**config.mk**
```make
export PLATFORM = asap7
export DESIGN_NAME = pipe_hazard_ctrl
export DESIGN_NICKNAME = d
export VERILOG_FILES = /design/src/rtl/pipe_hazard_pkg.sv /design/src/rtl/hz_perf_cnt.sv /design/src/rtl/pipe_hazard_ctrl.sv
export SDC_FILE = /design/constraint.sdc
export NUM_CORES = 1
export LEC_CHECK = 0
export ABC_AREA = 1
export CAP_MARGIN = 30
export CORE_UTILIZATION = 45
export CORNER = WC
export CTS_CLUSTER_DIAMETER = 15
export DETAILED_ROUTE_END_ITERATION = 12
export DONT_BUFFER_PORTS = 1
export HOLD_SLACK_MARGIN = 2.0
export PLACE_DENSITY = 0.61
export RECOVER_POWER = 50
export SLEW_MARGIN = 0
export SYNTH_ARGS = -nofsm -noshare
export SYNTH_HDL_FRONTEND = slang
export SYNTH_SLANG_ARGS = --single-unit
```
**constraint.sdc**
```tcl
# times in ps, capacitances in fF
create_clock -name clk -period 880 [get_ports clk]
set_input_delay 88 -clock clk [delete_from_list [all_inputs] [get_ports clk]]
set_output_delay 88 -clock clk [all_outputs]
set_load 1 [all_outputs]
```
**src/rtl/pipe_hazard_pkg.sv**
```systemverilog
// Shared pipeline package for the hazard controller.
// Holds the hazard FSM state encoding, register-index and counter widths,
// and the load-use compare helper.
package pipe_hazard_pkg;

    localparam int unsigned REG_W = 5;
    localparam int unsigned CNT_W = 32;

    typedef enum logic [1:0] {
        RUN      = 2'd0,
        LU_STALL = 2'd1,
        MEM_WAIT = 2'd2
    } hz_state_t;

    // A load writing x0 never creates a dependency.
    function automatic logic load_use_hit(
        input logic             load,
        input logic [REG_W-1:0] rd,
        input logic [REG_W-1:0] rs1,
        input logic [REG_W-1:0] rs2
    );
        return load && (rd != REG_W'(0)) && ((rd == rs1) || (rd == rs2));
    endfunction

endpackage

```
**src/rtl/hz_perf_cnt.sv**
```systemverilog
// Hazard performance counters.
// Ports:
//   clk, reset           clock and asynchronous active-high reset
//   clr                  synchronous clear of both counters (wins over increment)
//   stall_inc            count one stall cycle
//   redir_inc            count one accepted redirect
//   stall_cnt, redir_cnt free-running counters, wrap modulo 2^CNT_W
module hz_perf_cnt
    import pipe_hazard_pkg::*;
(
    input  logic             clk,
    input  logic             reset,
    input  logic             clr,
    input  logic             stall_inc,
    input  logic             redir_inc,
    output logic [CNT_W-1:0] stall_cnt,
    output logic [CNT_W-1:0] redir_cnt
);

    logic [CNT_W-1:0] stall_cnt_q;
    logic [CNT_W-1:0] redir_cnt_q;

    // Counter registers; clear has priority over a same-cycle increment.
    always_ff @(posedge clk or posedge reset) begin
        if (reset) begin
            stall_cnt_q <= '0;
            redir_cnt_q <= '0;
        end else if (clr) begin
            stall_cnt_q <= '0;
            redir_cnt_q <= '0;
        end else begin
            if (stall_inc) stall_cnt_q <= stall_cnt_q + CNT_W'(1);
            if (redir_inc) redir_cnt_q <= redir_cnt_q + CNT_W'(1);
        end
    end

    assign stall_cnt = stall_cnt_q;
    assign redir_cnt = redir_cnt_q;

endmodule

```
**src/rtl/pipe_hazard_ctrl.sv**
```systemverilog
// Pipeline hazard controller: load-use interlock, branch/jump redirect
// flushing and data-memory wait stalls, plus stall/redirect counters.
// Ports:
//   clk, reset                         clock, asynchronous active-high reset
//   LoadE, RdE                         load flag / destination in E
//   Rs1D, Rs2D                         sources of the instruction in D
//   RedirectB                          taken branch/jump resolved in B
//   MemReqM, MemReadyM                 data-memory handshake in M
//   CntClr                             synchronous clear of both counters
//   StallF/D/E/B/M                     hold pipeline registers
//   FlushD/E/B/W                       synchronous clear of pipeline registers
//   StallCnt, RedirCnt                 performance counters
// Stall/flush outputs are combinational from state and inputs (no added
// latency); only the FSM state and counters are registered.
module pipe_hazard_ctrl
    import pipe_hazard_pkg::*;
(
    input  logic             clk,
    input  logic             reset,
    input  logic             LoadE,
    input  logic [REG_W-1:0] RdE,
    input  logic [REG_W-1:0] Rs1D,
    input  logic [REG_W-1:0] Rs2D,
    input  logic             RedirectB,
    input  logic             MemReqM,
    input  logic             MemReadyM,
    input  logic             CntClr,
    output logic             StallF,
    output logic             StallD,
    output logic             StallE,
    output logic             StallB,
    output logic             StallM,
    output logic             FlushD,
    output logic             FlushE,
    output logic             FlushB,
    output logic             FlushW,
    output logic [CNT_W-1:0] StallCnt,
    output logic [CNT_W-1:0] RedirCnt
);

    hz_state_t state;
    hz_state_t state_nxt;
    logic      lu_pending;
    logic      lu_pending_nxt;
    logic      hazard;
    logic      mem_stall;
    logic      redir_acc;

    assign hazard = load_use_hit(LoadE, RdE, Rs1D, Rs2D);

    // Memory keeps priority until it reports ready, whether the wait began
    // this cycle or earlier.
    assign mem_stall = !MemReadyM && (MemReqM || (state == MEM_WAIT));

    // State register.
    always_ff @(posedge clk or posedge reset) begin
        if (reset) begin
            state      <= RUN;
            lu_pending <= 1'b0;
        end else begin
            state      <= state_nxt;
            lu_pending <= lu_pending_nxt;
        end
    end

    // Next-state and stall/flush decode.
    always_comb begin
        state_nxt      = state;
        lu_pending_nxt = lu_pending;
        redir_acc      = 1'b0;
        StallF         = 1'b0;
        StallD         = 1'b0;
        StallE         = 1'b0;
        StallB         = 1'b0;
        StallM         = 1'b0;
        FlushD         = 1'b0;
        FlushE         = 1'b0;
        FlushB         = 1'b0;
        FlushW         = 1'b0;

        if (mem_stall) begin
            // Freeze F..M, bubble into W; redirect and load-use wait.
            StallF    = 1'b1;
            StallD    = 1'b1;
            StallE    = 1'b1;
            StallB    = 1'b1;
            StallM    = 1'b1;
            FlushW    = 1'b1;
            state_nxt = MEM_WAIT;
            // Remember the interrupted second bubble cycle.
            if (state == LU_STALL) lu_pending_nxt = 1'b1;
        end else begin
            case (state)
                MEM_WAIT: begin
                    // Ready cycle: pipeline advances, nothing else accepted.
                    state_nxt      = lu_pending ? LU_STALL : RUN;
                    lu_pending_nxt = 1'b0;
                end
                LU_STALL: begin
                    state_nxt = RUN;
                    if (RedirectB) begin
                        redir_acc = 1'b1;
                        FlushD    = 1'b1;
                        FlushE    = 1'b1;
                        FlushB    = 1'b1;
                    end else begin
                        StallF = 1'b1;
                        StallD = 1'b1;
                        FlushE = 1'b1;
                    end
                end
                default: begin
                    if (RedirectB) begin
                        redir_acc = 1'b1;
                        FlushD    = 1'b1;
                        FlushE    = 1'b1;
                        FlushB    = 1'b1;
                        state_nxt = RUN;
                    end else if (hazard) begin
                        StallF    = 1'b1;
                        StallD    = 1'b1;
                        FlushE    = 1'b1;
                        state_nxt = LU_STALL;
                    end else begin
                        state_nxt = RUN;
                    end
                end
            endcase
        end

        // Pipeline controls are quiet while reset is held.
        if (reset) begin
            redir_acc = 1'b0;
            StallF    = 1'b0;
            StallD    = 1'b0;
            StallE    = 1'b0;
            StallB    = 1'b0;
            StallM    = 1'b0;
            FlushD    = 1'b0;
            FlushE    = 1'b0;
            FlushB    = 1'b0;
            FlushW    = 1'b0;
        end
    end

    hz_perf_cnt u_perf_cnt (
        .clk       (clk),
        .reset     (reset),
        .clr       (CntClr),
        .stall_inc (StallF),
        .redir_inc (redir_acc),
        .stall_cnt (StallCnt),
        .redir_cnt (RedirCnt)
    );

endmodule
```
======== After elaboration in Yosys (flattened, before gate mapping) ========
Cells that the tools add are included.
word-level totals
  register bits after elaboration ......... 67
  input port bits ......................... 22
  output and inout bits ................... 73
  word-level logic and storage cells ...... 50
cells by class
  add/sub/neg operators ................... 2
  equality and inequality tests ........... 5
  muxes and demuxes ....................... 28
  reduce and logical (&&, ||, !) cells .... 11
operators with widths
  operator                                       number
  two-way mux 32 bit                             4
  adder 32 x 1 -> 32 bit, second input constant  2
  two-way mux 1 bit                              20
  == test 5 bit                                  2
  case mux 1 bit (2 select lines)                3
  nonzero test 2 bit                             3
  nonzero test 5 bit                             1
  logical AND 1 bit                              3
  == test 2 x 1 -> 1 bit, second input constant  1
  == test 2 bit, second input constant           1
  logical OR 1 bit                               2
  two-way mux 2 bit                              1
  != test 2 x 1 -> 1 bit, second input constant  1
  AND reduction 2 bit                            1
  zero test 1 bit                                1

======== Logic depth before layout (Yosys ltp) ========
Gate-level depths: netlist of the first run.
  word-level depth ........................ 10
  depth in mapped cells ................... 12
  mapped depth without buffers ............ 10

======== Hierarchy ========
Synthesis of the first run repeated with hierarchy kept, for this count alone.
unflattened totals
  cells, all modules ...................... 627
  area, all modules ....................... 78.426 um^2
modules (own cells, without submodules)
  module            times used  cells an instance  area an instance (um^2)  sequential area each (um^2)
  hz_perf_cnt       1           575                71.938                   24.261
  pipe_hazard_ctrl  1           52                 6.488                    1.137

======== Worst setup path before layout of the first run ========
OpenSTA, ideal clock, no wires.
  path kind ............................... input to register
  from .................................... input reset
  to ...................................... register u_perf_cnt.stall_cnt_q[12], in the netlist u_perf_cnt.stall_cnt[12]
  setup time .............................. 12.5 ps
  arrival time ............................ 642.4 ps
  data required time ...................... 867.5 ps
  path slack .............................. 225.1 ps
  cell stages on the path ................. 5
  path buffers ............................ 1
  cells stage by stage .................... INVx1 -> AOI21x1 -> BUFx2 -> NAND2x1 -> NAND2x1
on the way
  cells in the longest elaborated chain, start to end .. 2
ends and longest elaborated chain
  element                              RTL line                 RTL
  from (decl)                          pipe_hazard_ctrl.sv:19   input logic reset,
  two-way mux 1 bit                    pipe_hazard_ctrl.sv:132  if (reset) begin
  nonzero test 2 bit (no source line)  -
  to (signal assigned)                 hz_perf_cnt.sv:32        if (stall_inc) stall_cnt_q <= stall_cnt_q + CNT_W'(1);
  to (decl)                            hz_perf_cnt.sv:20        logic [CNT_W-1:0] stall_cnt_q;
Every way passes these cells.
A chain may end at the register's enable or synchronous reset.

======== Final worst setup path of the first run ========
  from .................................... input reset
  to ...................................... output FlushW
on the way
  cells in the longest elaborated chain, start to end .. 1
ends and longest elaborated chain
  element            RTL line                 RTL
  two-way mux 1 bit  pipe_hazard_ctrl.sv:132
  to (decl)          pipe_hazard_ctrl.sv:36   output logic FlushW,
Every way passes these cells.

==> flow_metrics.tcl, run 1 <==
set metrics [dict create \
    grt_use_total_pct 8.80 \
    timing.final.ws_setup_ps 195 \
    cp_slowest_stage_delay_ps 224 \
    via_per_inst 6.59 \
    numPlacedInstances 744 \
    vias 5058 \
    route.detailed.drc 0 \
    ys.flop_type "DFFASRHQNx1" \
    cp.arrival_ps 597 \
    antennaDiodeCount 0 \
    core_area_um2 162 \
    synth.avg_cell_area_um2 0.123 \
    pre_cts_slack_ps 270 \
    num_io_pins 95 \
    rsz0062_at_grt "no" \
    yosys.area.top_type "DFFASRHQNx1" \
    r2r_slack_ps 262 \
    rr_startpoint "state[0]" \
    cts_sinks 67 \
    cts_resized 0 \
    min_period_over_period_pct 77.8 \
    initial_core_util_pct 45.8 \
    design_area_um2 80.6 \
    port_buffers 0 \
    crit_path_start_kind "primary input" \
    grtUsagem2_pct 17.1 \
    critPathCaptureType "primary output" \
    die-area_um2 221 \
    r2r_end "u_perf_cnt.stall_cnt[8]" \
    async_reset_ff_share_pct 100 \
    yosysMostFrequentCell "NAND2x1" \
    path_buf_inv 2 \
    yosysWarnings 1 \
    hold_violations 0 \
    r2r_cells 11 \
    ys_ff_latch 67 \
    grt-ovfl-total 0 \
    setup_viol 0 \
    clk_pin_slew_worst_paths_ps 33 \
    crit_fanout 38 \
    maxCapViolCount 0 \
    ys_seq_area_share_pct 34.1 \
    path_cells "INVx1 > BUFx2 > AND2x2" \
    num_rows 47 \
    slew_headroom_pct -59.9 \
    grt_pass1_wl_um 2490 \
    fin_worst_skew_ps 6.13 \
    p_leak_nw 774 \
    cts_setup_buffers 0 \
    synth_xor_area_share_pct 5.60 \
    grtUsagem3_pct 18.9 \
    drt_iter0_markers 87 \
    synthAdderAreaFrac_pct 0 \
    critical_path_class "in2out" \
    synth-simple-area-share_pct 34.1 \
    synth_top_area_share_pct 34.1 \
    final_max_slew_viol_count 39 \
    ant_nets 0 \
    ir_drop_mv 0.520 \
    finalSetupTns_ps 0 \
    dieHeight_um 14.9 \
    hold-path-endpoint "u_perf_cnt.stall_cnt[28]" \
    fin_crit_ps 685 \
    synth_common_cells "NAND2x1, INVx1, NOR2x1" \
    holdPathStages 2 \
    busiest_layer "M3" \
    insertion_delay_ps 94 \
    netlist_area_um2 74.4 \
    worstMarginPinSlew_ps 512 \
    cp_slowest_cell "INVx1" \
    htree_levels 3 \
    place_area_um2 78.3 \
    hold_path.startpoint "reset" \
    synth.area.top_cells "DFFASRHQNx1, NAND2x1, NOR2x1" \
    syn-instance-count 604 \
    num-nets-final 690 \
    clock_path_buffers 2 \
    cp.required_ps 792 \
    gp_congestion 0.554 \
    fp.dieW_um 14.9 \
    fmax_mhz 1460 \
    cts_buffers 9 \
    dp_hpwl_um 1140 \
    fillCellCount 897 \
    wire_per_inst_um 2.03 \
    final_cells 767 \
    powerDensity_nw_per_um2 1370 \
    hold_class "in2reg" \
    violations "slew limit" \
    drt-total-wl_um 1560 \
    yosysUniqueCellTypes 28 \
    grt_pass1_vias 4950 \
    status "complete, but fails checks" \
    firstDrtPassIters 2 \
    synth_comb_area_leader "simple AND/OR/NAND/NOR gates" \
    grt.m4_usage_pct 4.41 \
    cp_top_family "buffers and inverters" \
    cts_tree "done" \
    drive_gt1_share_pct 14.7 \
    grt_max_degree 39 \
    syn_to_final_growth_pct 8.31 \
    synth-compound-area-share_pct 17.9 \
    clockRootBuffer "BUFx4" \
]
## cell families (layout without fill, tap and decap cells)
logic type / Yosys count / after routing
AND/OR/NAND/NOR: 273 / 273
AO/OA/AOI/OAI: 121 / 121
buffers and inverters: 116 / 119
flip-flops: 67 / 67
XOR/XNOR: 26 / 26
other: 1 / 67
## through the flow
stage	power, mW	hold slack, ps	util, %
2_1_floorplan	0.0573	87.6	-
4_1_cts	0.112	2.82	49.6
3_3_place_gp	0.0559	85.6	48.2
3_5_place_dp	0.0561	85.6	48.2
5_1_grt	0.115	0.556	49.6
6_report	0.110	9.29	49.6
## layer usage
layer | wire length (um) | up-vias
M4 | 147 | 68
M5 | 64 | 0
M2 | 538 | 2795
M1 | - | 1966
M7 | 0 | -
M6 | 0 | 0
M3 | 805 | 229
## cell usage in the layout (no fill, tap or decap), types with 19 or more instances in the layout
master / n
NAND2x1: 93
DFFASRHQNx1: 67
TIEHIx1: 67
AOI21x1: 41
OAI21x1: 37
AND3x1: 43
AND2x2: 29
XOR2x2: 19
INVx1: 92
NOR2x1: 74
AO21x1: 26
## power breakdown
part / internal [mW] / switching (mW)
logic: 0.00464 / 0.0116
clock network: 0.0281 / 0.0261
registers: 0.0387 / 0.000363
## final cells by class
class	instances	area [um2]	share of cell area, %
multi-input cells	420	42.9	53.2
well taps	94	2.74	3.40
flip-flops and latches	67	25.4	31.5
tie cells	67	2.93	3.64
inverters	94	4.14	5.14
repair buffers	9	0.656	0.814
clock inverters	2	0.175	0.217
clock buffers	14	1.68	2.08
## registers in the layout (all words and copies together), names as in the netlist
| name | cells |
|---|---|
| u_perf_cnt.redir_cnt | 32 |
| u_perf_cnt.stall_cnt | 32 |
| state | 2 |
| lu_pending | 1 |
## what timing repair did
action,4_1_cts,5_1_grt
hold buffers,6,1
hold endpoints to repair,23,1
endpoints found under the setup margin,0,0
## worst max path at each step
stage	from	endpoint	slack (ps)	cells past startpoint
2_1_floorplan	reset	u_perf_cnt.stall_cnt[12]	225	5
3_3_place_gp	state[0]	u_perf_cnt.stall_cnt[14]	287	11
3_5_place_dp	state[0]	u_perf_cnt.stall_cnt[12]	270	11
4_1_cts	state[0]	StallD	246	8
5_1_grt	reset	FlushW	147	3
6_report	reset	FlushW	195	3
Power figures use the tool's default switching activity.
==> run 2, diff against run 1 <==
Settings changed: PLACE_DENSITY 0.61 to 0.63.
Clock period 880 ps to 600 ps, I/O delays scaled along.
==> run 2 against run 1 <==
  * The run now ends clean
  * Utilization is 0.40 points higher
  * Cell area rose by 0.81%
  * Largest cell class unchanged
  * Clock power grew 52%
  * Final cell count up 0.65%
==> flow_metrics.tcl, run 2 (synthesis gave the netlist of run 1 again) <==
set metrics [dict create \
    grt_use_total_pct 8.53 \
    drive_gt1_share_pct 15.6 \
    cell_internal_pwr_uw 110 \
    wl_m3_um 751 \
    fp.dieW_um 14.9 \
    hold_violations 0 \
    power_frac_comb_pct 15.6 \
    critical_path_class "reg2out" \
    cts_buffers 9 \
    initial_core_util_pct 45.8 \
    ir_drop_mv 0.634 \
    ant_nets 0 \
    vias 5137 \
    antennaDiodeCount 0 \
    post-route-util_pct 50.0 \
    drt-total-wl_um 1520 \
    grt-ovfl-total 0 \
    r2r_end "u_perf_cnt.stall_cnt[25]" \
    min_period_over_period_pct 93.9 \
    grt_pass1_wl_um 2450 \
    status "complete, no violations" \
    cp_slowest_stage_delay_ps 96 \
    layout_commonest_cell "NAND2x1" \
    fin_hold_ws_ps 5.70 \
    route.detailed.drc 0 \
    grt_pass1_vias 4915 \
    design_area_um2 81.2 \
    fmax_mhz 1780 \
    rr_startpoint "u_perf_cnt.stall_cnt[0]" \
    finalSetupTns_ps 0 \
    critPathCaptureType "primary output" \
    cp_top_family "compound AO/OA/AOI/OAI gates" \
    numPlacedInstances 748 \
    clk_pin_slew_worst_paths_ps 34 \
    cp.arrival_ps 503 \
    num_rows 47 \
    r2r_cells 9 \
    maxCapViolCount 0 \
    rsz0062_at_grt "no" \
    m2_length_um 546 \
    num_io_pins 95 \
    hold_class "in2reg" \
    via_per_inst 6.65 \
    cts_sinks 67 \
    fin_worst_skew_ps 6.02 \
    p_sw_share_pct 33.1 \
    path_buf_inv 3 \
    hold_path.startpoint "CntClr" \
    p_seq_share_pct 34.6 \
    grt_max_degree 43 \
    crit_path_start_kind "flop" \
    power.switching_uw 55.0 \
    worstMarginPinSlew_ps 215 \
    cp.required_ps 540 \
    r2r_slack_ps 85 \
    mostFrequentLayoutCells "NAND2x1, INVx1, NOR2x1, DFFASRHQNx1, TIEHIx1" \
    clock_path_buffers 2 \
    power_uw 166 \
    holdPathStages 3 \
    htree_levels 3 \
    dp_hpwl_um 1140 \
    syn_to_final_growth_pct 9.19 \
    clkPwrFrac_pct 49.8 \
    wire_per_inst_um 1.96 \
    gp_congestion 0.543 \
    insertion_delay_ps 92 \
    crit_fanout 20 \
    port_buffers 0 \
    cp_slowest_cell "DFFASRHQNx1" \
    timing.final.ws_setup_ps 36.6 \
    hold-path-endpoint "u_perf_cnt.stall_cnt[23]" \
    drt_iter0_markers 99 \
    core_area_um2 162 \
    fillCellCount 865 \
    p_leak_nw 788 \
    setup_viol 0 \
    die-area_um2 221 \
    powerDensity_nw_per_um2 2050 \
    path_cells "INVx2 > NOR2x2 > OA21x2 > INVx2 > OA21x2 > INVx1 > AOI21x1 > NOR2x2" \
    pre_cts_slack_ps 89.5 \
    num-nets-final 696 \
    fin_crit_ps 563 \
    final_cells 772 \
    cts_tree "done" \
    wl_m4_um 152 \
    firstDrtPassIters 4 \
    clockRootBuffer "BUFx4" \
    slew_headroom_pct 32.8 \
    place_area_um2 78.6 \
    dieHeight_um 14.9 \
    final_max_slew_viol_count 0 \
]
run 2: cell count changes in the layout (fill, tap and decap cells not counted), sizes merged:
cell,previous run,this run
INV,96,94
BUF,23,30
run 2: cell type report:
class | instances | area (um2) | share of cell area (%)
inverters | 94 | 4.18 | 5.15
multi-input cells | 420 | 42.9 | 52.8
tie cells | 67 | 2.93 | 3.61
flip-flops and latches | 67 | 25.4 | 31.3
well taps | 94 | 2.74 | 3.37
repair buffers | 15 | 1.20 | 1.47
clock buffers | 15 | 1.92 | 2.37
run 2: metal layers:
metal  vias up  share of wire [%]  global-route usage, %
M1        1977                  -                      -
M6           0                  0                      0
M5           4                4.2                   2.64
M4          71                 10                   3.42
M3         279                 50                   17.6
M2        2806                 36                   17.8
M7           -                  0                      0
run 2: repair_timing:
| item | in CTS | in global routing |
|---|---|---|
| setup buffers | 0 | 0 |
| endpoints found under the hold margin | 74 | 0 |
| hold buffers | 9 | 0 |
| setup endpoints to repair | 0 | 0 |
run 2: worst max path at each step:
| stage | startpoint | to | slack, ps | cells after the start |
|---|---|---|---|---|
| final | state[0] | StallD | 37 | 8 |
| after global routing | state[0] | StallD | 11 | 8 |
| after CTS | state[0] | StallD | 30 | 8 |
| after detailed placement | u_perf_cnt.stall_cnt[0] | u_perf_cnt.stall_cnt[25] | 89 | 9 |
| after global placement | u_perf_cnt.stall_cnt[0] | u_perf_cnt.stall_cnt[25] | 98 | 9 |
| after floorplan | state[0] | StallF | 101 | 11 |
run 2: tightest hold or removal path, cell delays in order:
cell	delay [ps]
INVx2	28
OAI21x1	19
NOR2x1	15
run 2: power groups by stage:
stage	clock, mW	sequential (mW)	combinational, mW
5_1_grt	0.0872	0.0575	0.0275
3_5_place_dp	0	0.0592	0.0230
3_3_place_gp	0	0.0592	0.0229
6_report	0.0827	0.0575	0.0260
4_1_cts	0.0840	0.0575	0.0262
2_1_floorplan	0	0.0592	0.0245
==> run 3, diff against run 2 <==
Settings changed: BUFFER_PORTS_ARGS set to -buffer_cell BUFx4_ASAP7_75t_R, DONT_BUFFER_PORTS 1 to not set, PLACE_DENSITY 0.63 to 0.69.
==> run 3 against run 2 <==
  * Cell area increased by 12%
  * Die area unchanged
  * Sequential cell count unchanged
  * Via count increased by 7.8%
  * Critical endpoint unchanged
==> flow_metrics.tcl, run 3 (synthesis gave the netlist of run 1 again) <==
set metrics [dict create \
    status "complete, no violations" \
    r2r_end "u_perf_cnt.stall_cnt[9]" \
    ant_nets 0 \
    fin_crit_ps 573 \
    holdPathStages 3 \
    fp.dieW_um 14.9 \
    fillCellCount 950 \
    drive_gt1_share_pct 26.4 \
    cp_top_family "compound AO/OA/AOI/OAI gates" \
    p_seq_share_pct 32.2 \
    final_max_slew_viol_count 0 \
    cp_slowest_stage_delay_ps 112 \
    r2r_slack_ps 79 \
    grt_max_degree 46 \
    r2r_cells 11 \
    gp_congestion 0.560 \
    hold-path-endpoint "lu_pending" \
    grt_pass1_vias 5378 \
    critPathCaptureType "primary output" \
    wl_m4_um 129 \
    num-nets-final 796 \
    syn_to_final_growth_pct 22.8 \
    vias 5539 \
    grt-ovfl-total 0 \
    route.detailed.drc 0 \
    fin_hold_ws_ps 7.06 \
    fmax_mhz 1740 \
    hold_class "in2reg" \
    multiInputGateArea_um2 42.9 \
    power_frac_comb_pct 18.5 \
    cts_buffers 9 \
    cp.arrival_ps 513 \
    min_period_over_period_pct 95.6 \
    grt_use_total_pct 8.96 \
    grt_pass1_wl_um 2600 \
    fin_worst_skew_ps 7.25 \
    mostFrequentLayoutCells "BUFx4, NAND2x1, INVx1, NOR2x1" \
    path_cells "NOR2x2 > OA21x2 > INVx2 > OA21x2 > INVx1 > AOI21x1 > NOR2x2 > BUFx4" \
    drt-total-wl_um 1580 \
    power.switching_uw 58.6 \
    critical_path_class "reg2out" \
    finalSetupTns_ps 0 \
    hold_violations 0 \
    antennaDiodeCount 0 \
    regArea_um2 25.4 \
    design_area_um2 91.3 \
    crit_fanout 11 \
    cp.required_ps 540 \
    crit_path_start_kind "flop" \
    place_area_um2 88.6 \
    drt_iter0_markers 68 \
    ir_drop_mv 0.940 \
    cts_tree "done" \
    dp_hpwl_um 1250 \
    wl_m3_um 808 \
    num_io_pins 95 \
    clock_path_buffers 2 \
    path_buf_inv 3 \
    port_buffers 94 \
    hold_path.startpoint "MemReadyM" \
    rsz0062_at_grt "no" \
    clkPwrFrac_pct 49.3 \
    htree_levels 3 \
    cp_slowest_cell "DFFASRHQNx1" \
    rr_startpoint "state[1]" \
    maxCapViolCount 0 \
    core_area_um2 162 \
    insertion_delay_ps 94 \
    clockRootBuffer "BUFx4" \
    cts_sinks 67 \
    cell_internal_pwr_uw 119 \
    worstMarginPinSlew_ps 313 \
    die-area_um2 221 \
    num_rows 47 \
    powerDensity_nw_per_um2 1960 \
    post-route-util_pct 56.2 \
    cts_resized 0 \
    via_per_inst 6.34 \
    p_sw_share_pct 32.8 \
    layout_commonest_cell "BUFx4" \
    dieHeight_um 14.9 \
    wire_per_inst_um 1.81 \
    firstDrtPassIters 4 \
    initial_core_util_pct 45.8 \
    p_leak_nw 1120 \
    m2_length_um 593 \
    setup_viol 0 \
    clk_pin_slew_worst_paths_ps 36 \
    slew_headroom_pct 2.23 \
]
-- run 3: area by class of cell --
class,instances,share of cell area [%]
Multi-Input combinational cell,420,46.9
Tap cell,94,3.00
Sequential cell,67,27.8
Clock buffer,15,2.20
Timing Repair Buffer,115,12.2
Clock inverter,1,0.0958
Inverter,94,4.55
Tie cell,67,3.21
-- run 3: layer usage --
metal	track usage [%]	part of all wire, %	up-vias
M4	3.12	8.2	68
M5	2.13	2.9	0
M6	0	0	0
M3	18.5	51	283
M7	0	0	-
M1	-	-	2178
M2	19.8	38	3010
-- run 3: power by group through the flow --
stage                     clock network, mW  registers, mW  logic, mW
after floorplan                           0         0.0592     0.0245
after global placement                    0         0.0592     0.0318
after detailed placement                  0         0.0592     0.0321
after CTS                            0.0892         0.0575     0.0323
after global routing                 0.0926         0.0575     0.0347
final                                0.0881         0.0575     0.0330
-- run 3: metrics by stage --
stage,setup WS [ps],std cells,power (mW)
2_1_floorplan,101,670,0.0837
3_3_place_gp,94.7,848,0.0909
3_5_place_dp,82.5,848,0.0913
4_1_cts,7.67,865,0.179
5_1_grt,2.79,873,0.185
6_report,26.5,873,0.179
-- run 3: how the worst max path moves through the flow --
stage,startpoint,end,slack (ps),depth (start not counted)
after floorplan,state[0],StallF,101,11
after global placement,state[1],u_perf_cnt.stall_cnt[24],95,11
after detailed placement,state[1],u_perf_cnt.stall_cnt[9],82,11
after CTS,state[0],StallF,8,9
after global routing,state[1],StallD,3,8
final,state[1],StallD,27,8
-- run 3: what timing repair did --
action,4_1_cts,5_1_grt
setup buffers,0,8
hold endpoints to repair,3,0
hold buffers,1,0
setup endpoints to repair,0,2
-- run 3: worst reg2reg max path, delay by kind of cell (launching register included) --
family,cells,stage delay (ps)
buffers and inverters,4,160
AOI/OAI and AO/OA,4,127
DFF,1,119
and+or+nand+nor,3,86
